[src/rtl/imem_arbiter.sv]
// imem_arbiter: four-way round-robin arbiter in front of a single-read-port
// instruction register file, with a host program-load write port that always
// wins over fetches.
// Optional build macro IMEM_ARB_STALL_CNT_EN adds a 16-bit saturating
// stall_cnt output counting cycles in which some request went unserved.
module imem_arbiter #(
  parameter int ADDR_W = 5,
  parameter int DATA_W = 16
) (
  input  logic                  clk,
  input  logic                  rst,
  input  logic [3:0]            req,
  input  logic [4*ADDR_W-1:0]   req_addr,
  output logic [3:0]            gnt,
  output logic [3:0]            rvalid,
  output logic [DATA_W-1:0]     rdata,
  input  logic                  host_we,
  input  logic [ADDR_W-1:0]     host_addr,
  input  logic [DATA_W-1:0]     host_wdata,
  output logic [ADDR_W-1:0]     mem_read_addr,
  output logic [ADDR_W-1:0]     mem_write_addr,
  output logic [DATA_W-1:0]     mem_data_in,
  output logic                  mem_write_en,
  input  logic [DATA_W-1:0]     mem_rdata
`ifdef IMEM_ARB_STALL_CNT_EN
  ,
  output logic [15:0]           stall_cnt
`endif
);

  logic [1:0]        rr_ptr;
  logic [1:0]        win_idx;
  logic              win_found;
  logic [3:0]        gnt_p0;
  logic              gnt_any_p0;
  logic [ADDR_W-1:0] rd_addr_p1;
  logic [3:0]        vld_p1;

  // Search requesters starting at rr_ptr, wrapping modulo 4; first hit wins.
  always_comb begin
    win_found = 1'b0;
    win_idx   = rr_ptr;
    for (int k = 0; k < 4; k++) begin
      if (!win_found && req[rr_ptr + 2'(k)]) begin
        win_found = 1'b1;
        win_idx   = rr_ptr + 2'(k);
      end
    end
  end

  // Issue the grant unless the host is loading or reset is held.
  always_comb begin
    gnt_p0 = '0;
    if (win_found && !host_we && rst) begin
      gnt_p0[win_idx] = 1'b1;
    end
  end

  assign gnt_any_p0 = |gnt_p0;
  assign gnt        = gnt_p0;

  // Read address follows the winner; between grants it parks on the last one.
  assign mem_read_addr = gnt_any_p0 ? req_addr[win_idx*ADDR_W +: ADDR_W] : rd_addr_p1;

  // Host writes bypass arbitration entirely, even during reset.
  assign mem_write_addr = host_addr;
  assign mem_data_in    = host_wdata;
  assign mem_write_en   = host_we;

  // ---- stage p0 -> p1: grant registered alongside the issued read ----

  // Advance the round-robin pointer past the winner on every grant.
  always_ff @(posedge clk or negedge rst) begin
    if (!rst) begin
      rr_ptr <= 2'd0;
    end else if (gnt_any_p0) begin
      rr_ptr <= win_idx + 2'd1;
    end
  end

  // Remember the last granted address so the read port holds between grants.
  always_ff @(posedge clk or negedge rst) begin
    if (!rst) begin
      rd_addr_p1 <= '0;
    end else if (gnt_any_p0) begin
      rd_addr_p1 <= req_addr[win_idx*ADDR_W +: ADDR_W];
    end
  end

  // Delay the grant by one cycle to line up with the regfile read data.
  always_ff @(posedge clk or negedge rst) begin
    if (!rst) begin
      vld_p1 <= '0;
    end else begin
      vld_p1 <= gnt_p0;
    end
  end

  assign rvalid = vld_p1;
  assign rdata  = mem_rdata;

`ifdef IMEM_ARB_STALL_CNT_EN
  logic [15:0] stall_q;

  function automatic logic [15:0] sat_inc16(input logic [15:0] v);
    return (v == 16'hFFFF) ? v : v + 16'd1;
  endfunction

  // Count cycles where at least one request was left waiting.
  always_ff @(posedge clk or negedge rst) begin
    if (!rst) begin
      stall_q <= '0;
    end else if ((|req) && (gnt_p0 != req)) begin
      stall_q <= sat_inc16(stall_q);
    end
  end

  assign stall_cnt = stall_q;
`endif

endmodule

[config.mk]
export PLATFORM = asap7
export DESIGN_NAME = imem_arbiter
export DESIGN_NICKNAME = d
export VERILOG_FILES = /design/src/rtl/imem_arbiter.sv
export SDC_FILE = /design/constraint.sdc
export NUM_CORES = 1
export LEC_CHECK = 0
export BUFFER_PORTS_ARGS = -buffer_cell BUFx4_ASAP7_75t_R
export CAP_MARGIN = 20
export CORE_MARGIN = 1
export CORE_UTILIZATION = 39
export CORNER = WC
export CTS_CLUSTER_DIAMETER = 30
export DETAILED_ROUTE_END_ITERATION = 10
export PLACE_DENSITY = 0.85
export REMOVE_ABC_BUFFERS = 1
export SYNTH_ARGS = -nofsm -noshare
export SYNTH_HDL_FRONTEND = slang
export SYNTH_SLANG_ARGS = --single-unit
export TNS_END_PERCENT = 10
[constraint.sdc]
# times in ps, capacitances in fF
create_clock -name clk -period 620 [get_ports clk]
set_input_delay 62 -clock clk [delete_from_list [all_inputs] [get_ports clk]]
set_output_delay 62 -clock clk [all_outputs]
set_load 5 [all_outputs]
# After elaboration in Yosys (flattened, before gate mapping)
# Index checks and enable logic that the tools add are counted.
# totals
regBits	11
latchBits	0
ramBits	0
romBits	0
in_bits	64
out_inout_bits	51
wordCells	45
memories	0
# op_classes
addsub	4
mul	1
div	0
order_cmp	6
n_eq_ne	0
shifts	1
mux	19
n_bitwise	0
n_reduce_logical	11
# ops
cell	count
indexed part select 20 x 6 -> 5 bit	1
less-than comparator 2 x 3 -> 1 bit, second input constant	5
2-to-1 mux 1 bit	9
binary-select mux 1 bit (select 2 bit)	4
logical AND 1 bit	6
2-to-1 mux 2 bit	3
multiplier 2 x 3 -> 5 bit, second input constant	1
2-to-1 mux 5 bit	1
adder 2 x 1 -> 2 bit, second input constant	2
adder 2 bit, second input constant	2
logical NOT 1 bit	4
2-to-1 mux 4 bit	1
OR reduction 4 bit	1
demux 1 bit (select 2 bit)	1
>= comparator 2 x 1 -> 1 bit, second input constant	1

# Longest topological paths before layout
# Gate-level depths: netlist (run 1).
# depth
word_depth	19
ltp_mapped	7
mapped_depth_nobuf	5

# Worst setup path after synthesis (run 1)
# Ideal clock, no wire load.
# synth_path
path_type	reg-to-output
start	register rr_ptr[1]
end	output mem_read_addr[2]
t_arrival_ps	407.2
setup_slack_ps	150.8
stages_incl_launch_ff	8
path_buffers	2
cell_sequence	DFFASRHQNx1 BUFx6f OR3x1 OA31x2 AO221x1 AO221x1 OA211x2 BUFx6f
# synth_via
elab_chain_cells	19
elab_cells_between_ends	36
classes_between	3 x add/sub; 1 x mul; 2 x order compare; 1 x shift; 19 x mux; 10 x reduce/logical
# synth_lines
element	line	source
start, declared	31	logic [1:0] rr_ptr;
start signal, assigned	77	rr_ptr <= win_idx + 2'd1;
branches (longest 18 deep; another with multiplier 2 x 3 -> 5 bit)	n/a	
2-to-1 mux 5 bit (*)	63	assign mem_read_addr = gnt_any_p0 ? req_addr[win_idx*ADDR_W +: ADDR_W] : rd_addr_p1;
end, declared	20	output logic [ADDR_W-1:0] mem_read_addr,
# Every way passes the cells marked *. The select of a mux whose other input is x is not followed.

# Worst setup path in the final report (run 1)
# layout_path
start	register rr_ptr[0]
end	output mem_read_addr[2]
# Same word-level chain as after synthesis.

==> results.yml, run 1 <==
die:
  die-area_um2: 69.34
  ios: 115
  die_x_um: 8.327
  core_area_um2: 38.90
  num_rows: 23
  initial_core_util_pct: 40.14
  die_y_um: 8.327
synth:
  seq_area_frac_synth_pct: 26.70
  netlist_top_cells_area: "DFFASRHQNx1 27%, BUFx2 20%, AO221x1 10%"
  yosysUniqueCellTypes: 25
  yosys_warnings: 1
  syn-instance-count: 132
  synth_top_flop_cell: "DFFASRHQNx1"
  synth_top_cell_by_area: "DFFASRHQNx1"
  syn_area_um2: 15.62
  netlist.area_leader.share_pct: 26.70
  synth-async-reset-ratio_pct: 100.0
  ys_ff_latch: 11
  syn_area_per_cell_um2: 0.1183
timing:
  timing.fmax_ghz: 1.673
  fin_setup_tns_ps: 0
  period_share_pct: 96.42
  max_slew_margin_pct: 43.89
  grt_setup_unrepaired: "no"
  skew_ps: 6.105
  worst_pin_slew_ps: 179.6
  hold_viol_final: 0
  period_needed_ps: 597.8
  slew_violations: 0
  setup_viol: 0
worst_hold_path:
  hold_class: "primary input to asynchronous set/reset pin"
clock_network:
  clock-sinks: 11
  root_buffer: "BUFx2"
  cts_tree: "built"
  clockBufferDepth: 2
  cts_setup_buffers: 0
  clk_latency_ps: 59
  cts_made_buffers: 3
  h-tree-depth: 1
  clk_pin_slew_ps: 34
  cts.hold.buffers_added: 0
  cts_resized: 0
finish:
  nets: 208
  post-route-util_pct: 47.49
  diodes: 0
  area_growth_pct: 18.30
  drive_gt1_share_pct: 39.16
placed_design:
  hpwlAfterDp_um: 341.6
  gp_congestion: 0.4878
  io_buffers: 40
pwr:
  powerDensity_nw_per_um2: 5105
  leakage_nw: 181.4
  ir_drop_mv: 1.400
routing:
  via_count: 1197
  wirelength_um: 392
  drc: 0
  wl_per_cell_um: 2.074
  antenna_left: 0
  vias_per_cell: 6.333
  dr.pass1.iters: 4
  drt_iter0_markers: 46
worst_setup_path:
  critPathLaunchType: "flop"
  cp-end-kind: "primary output"
  cp.required_ps: 558
  worstPathArrival_ps: 536
  crit_fanout: 12
  crit_type: "flop to primary output"
grt:
  grt_max_degree: 15
  grt_pass1_wl_um: 576
  gr-total-overflow: 0
  grt.total_usage_pct: 6.805
  first_global_vias: 1153
run:
  cap_viol_max_count: 0
status:
  outcome: "completed"
[state kept, by name, indices dropped and copies added, names as in the netlist]
signal,flops
rr_ptr,2
rvalid,4
rd_addr_p1,5
[cells by family after synthesis]
family / synth area share, %
buffers and inverters: 27.08
AO/OA/AOI/OAI: 34.83
AND/OR/NAND/NOR: 10.08
flip-flops: 26.70
XOR/XNOR: 1.027
other: 0.2801
[layout by cell type (no fill, tap or decap)]
cell type	n
BUFx4	40
INVx1	18
AOI21x1	12
AO221x1	11
DFFASRHQNx1	11
TIEHIx1	11
NOR2x1	7
BUFx2	6
AO21x1	5
AO31x2	4
AND3x1	3
AO22x1	2
AND2x2	2
OR2x2	1
AO32x1	1
OR3x1	1
OA31x2	1
AOI22x1	1
AOI221x1	1
OR4x1	1
NAND3x1	1
NAND2x1	1
OA211x2	1
XNOR2x2	1
[metal layers]
metal,wire length [um],up-vias,global-route usage (%)
M7,0,-,0
M6,23,2,4.415
M5,40,30,3.011
M4,75,83,6.220
M3,127,98,9.906
M2,125,561,12.60
M1,-,423,-
[stage by stage]
step           area [um2]  worst slack (ps)  instances  hold WS, ps  power [mW]
5_1_grt             18.47             7.212        189        1.658     0.09782
4_1_cts             18.47             22.33        189        3.140     0.09473
3_3_place_gp        18.18             102.7        185        71.27     0.08391
6_report            18.47             22.17        189        2.888     0.09431
2_1_floorplan       12.61             52.84         97        33.75     0.06766
3_5_place_dp        18.18             91.24        185        71.18     0.08462
[cell usage after synthesis (2+ instances only)]
master / instances
AND3x1: 3
AND2x2: 2
AO221x1: 11
AOI21x1: 12
BUFx6f: 2
NOR2x1: 7
AO21x1: 5
DFFASRHQNx1: 11
BUFx2: 42
AO31x2: 4
AO22x1: 2
INVx1: 18
[report_power, final]
part / internal (mW) / switching (mW)
clock network: 0.00508 / 0.00525
logic: 0.0268 / 0.0328
registers: 0.0211 / 0.00314
total: 0.0529 / 0.0412
[layout make-up]
type | instances | area [um2]
fill | 200 | 20.43
multi-input combinational | 57 | 7.173
timing repair buffer | 42 | 4.228
sequential | 11 | 4.170
tap | 46 | 1.341
inverter | 18 | 0.7873
tie | 11 | 0.4811
clock buffer | 4 | 0.2916
[path summary, 6_finish.rpt]
kind	depth (start not counted)	slack, ps	to	start
max	6	22	mem_read_addr[2]	rr_ptr[0]
min	1	3	rvalid[1]	rst
max reg2reg	5	191	rd_addr_p1[2]	rr_ptr[0]
min reg2reg	2	102	rd_addr_p1[0]	rd_addr_p1[0]
max in group asynchronous	1	594	rd_addr_p1[1]	rst
min in group clk	3	84	rr_ptr[0]	req[2]
[critical path: stages, from the launching register on]
cell and delay [ps]:
DFFASRHQNx1 121, OR2x2 48, AO32x1 58, AO221x1 86
AO221x1 56, OA211x2 56, BUFx4 50
No activity file was read; power rests on OpenSTA's default activity.
==> run 2, diff against run 1 <==
Settings changed: RECOVER_POWER set to 50.
==> results.yml, run 2 (same netlist as run 1, synthesis figures left out) <==
routing:
  vias_per_cell: 6.333
  drc: 0
  dr.pass1.iters: 4
  via_count: 1197
  antenna_left: 0
  drt_iter0_markers: 46
  wirelength_um: 392
  wl_per_cell_um: 2.074
worst_setup_path:
  path_cells: "OR2x2, AO32x1, AO221x1, AO221x1, OA211x2, BUFx4"
  cp-end-kind: "primary output"
  r2r-start: "rr_ptr[0]"
  crit_type: "flop to primary output"
  crit_top_cell: "AO221x1"
  critPathLaunchType: "flop"
  cp.required_ps: 558
  max_stage_delay_ps: 121
  crit_slowest_cell: "DFFASRHQNx1"
  startpoint: "rr_ptr[0]"
  worstPathArrival_ps: 536
  crit_fanout: 12
placed_design:
  io_buffers: 40
  gp_congestion: 0.4878
  hpwlAfterDp_um: 341.6
finish:
  largest_reg_flops: 5
  layout_commonest_cell: "BUFx4"
  area_growth_pct: 18.12
  multi_input_area_um2: 7.173
  diodes: 0
  drive_gt1_share_pct: 39.16
  fillers: 201
  layout_common_cells: "39 x BUFx4, 18 x INVx1, 12 x AOI21x1"
  regMostFlops: "rd_addr_p1"
  regArea_um2: 4.170
  post-route-util_pct: 47.41
  nets: 208
timing:
  period_needed_ps: 597.8
  timing.fmax_ghz: 1.673
  fin_setup_tns_ps: 0
  worst_pin_slew_ps: 179.9
  skew_ps: 6.105
  setup_viol: 0
  hold_viol_final: 0
  max_slew_margin_pct: 43.77
  period_share_pct: 96.42
  grt_setup_unrepaired: "no"
  slew_violations: 0
pwr:
  leakage_nw: 180.7
  powerDensity_nw_per_um2: 5110
  combPwrFrac_pct: 63.3
  p_switching_mw: 0.04119
  ir_drop_mv: 1.400
  seq_power_share_pct: 25.7
  intPower_mw: 0.05288
  totalPowerFinal_mw: 0.09425
  p_clk_share_pct: 11.0
  switching_share_pct: 43.70
die:
  ios: 115
  die-area_um2: 69.34
  initial_core_util_pct: 40.14
  die_x_um: 8.327
  core_area_um2: 38.90
  num_rows: 23
  die_y_um: 8.327
clock_network:
  clk_latency_ps: 59
  cts_tree: "built"
  clk_pin_slew_ps: 34
  cts_setup_buffers: 0
  cts_made_buffers: 3
  clock-sinks: 11
  h-tree-depth: 1
  root_buffer: "BUFx2"
  cts_resized: 0
  clockBufferDepth: 2
  cts.hold.buffers_added: 0
grt:
  first_global_vias: 1153
  grt.total_usage_pct: 6.805
  grt_max_degree: 15
  gr-total-overflow: 0
  grt_pass1_wl_um: 576
status:
  outcome: "completed"
worst_hold_path:
  hold_class: "primary input to asynchronous set/reset pin"
run:
  cap_viol_max_count: 0
## run 2: cell count changes in the layout (fill, tap and decap cells not counted)
| cell | delta |
|---|---|
| BUFx2 | +1 |
| BUFx4 | -1 |
## run 2: worst paths after layout
check	to	slack [ps]	depth (start not counted)
setup / recovery	mem_read_addr[2]	22	6
hold / removal	rvalid[1]	2	1
setup reg to reg	rd_addr_p1[2]	191	5
hold reg to reg	rd_addr_p1[0]	102	2
max in group asynchronous	rd_addr_p1[1]	587	1
min in group clk	rr_ptr[0]	84	3
## run 2: power groups by stage
stage                     sequential (mW)  clock, mW  combinational, mW
final                              0.0242     0.0103             0.0597
after global placement             0.0245          0             0.0594
after floorplan                    0.0278          0             0.0399
after CTS                          0.0243     0.0104             0.0600
after global routing               0.0246     0.0108             0.0624
after detailed placement           0.0247          0             0.0600
## run 2: stage by stage
stage | cell area [um2] | hold slack, ps | cells | setup WS (ps)
floorplan | 12.61 | 33.75 | 97 | 52.84
global placement | 18.18 | 71.27 | 185 | 102.7
detailed placement | 18.18 | 71.18 | 185 | 91.24
CTS | 18.47 | 3.140 | 189 | 22.33
global route | 18.44 | 2.526 | 189 | 7.212
finish | 18.44 | 2.253 | 189 | 22.17
## run 2: area by class of cell
type | count | area share, %
multi-input cells | 57 | 38.89
repair buffers | 42 | 22.77
flip-flops and latches | 11 | 22.61
well taps | 46 | 7.273
inverters | 18 | 4.269
tie cells | 11 | 2.609
clock buffers | 4 | 1.581
## run 2: worst max-delay path: cells and delay by family (launching register included)
| family | cells | cell delay, ps |
|---|---|---|
| AOI/OAI and AO/OA | 4 | 256 |
| buffers and inverters | 1 | 50 |
| DFF | 1 | 121 |
| and+or+nand+nor | 1 | 48 |
## run 2: layer usage
metal	part of all wire (%)	global-route usage (%)	routed length, um
M7	0	0	0
M5	10	3.011	40
M2	32	12.60	125
M4	19	6.220	75
M3	32	9.906	127
M6	5.9	4.415	23
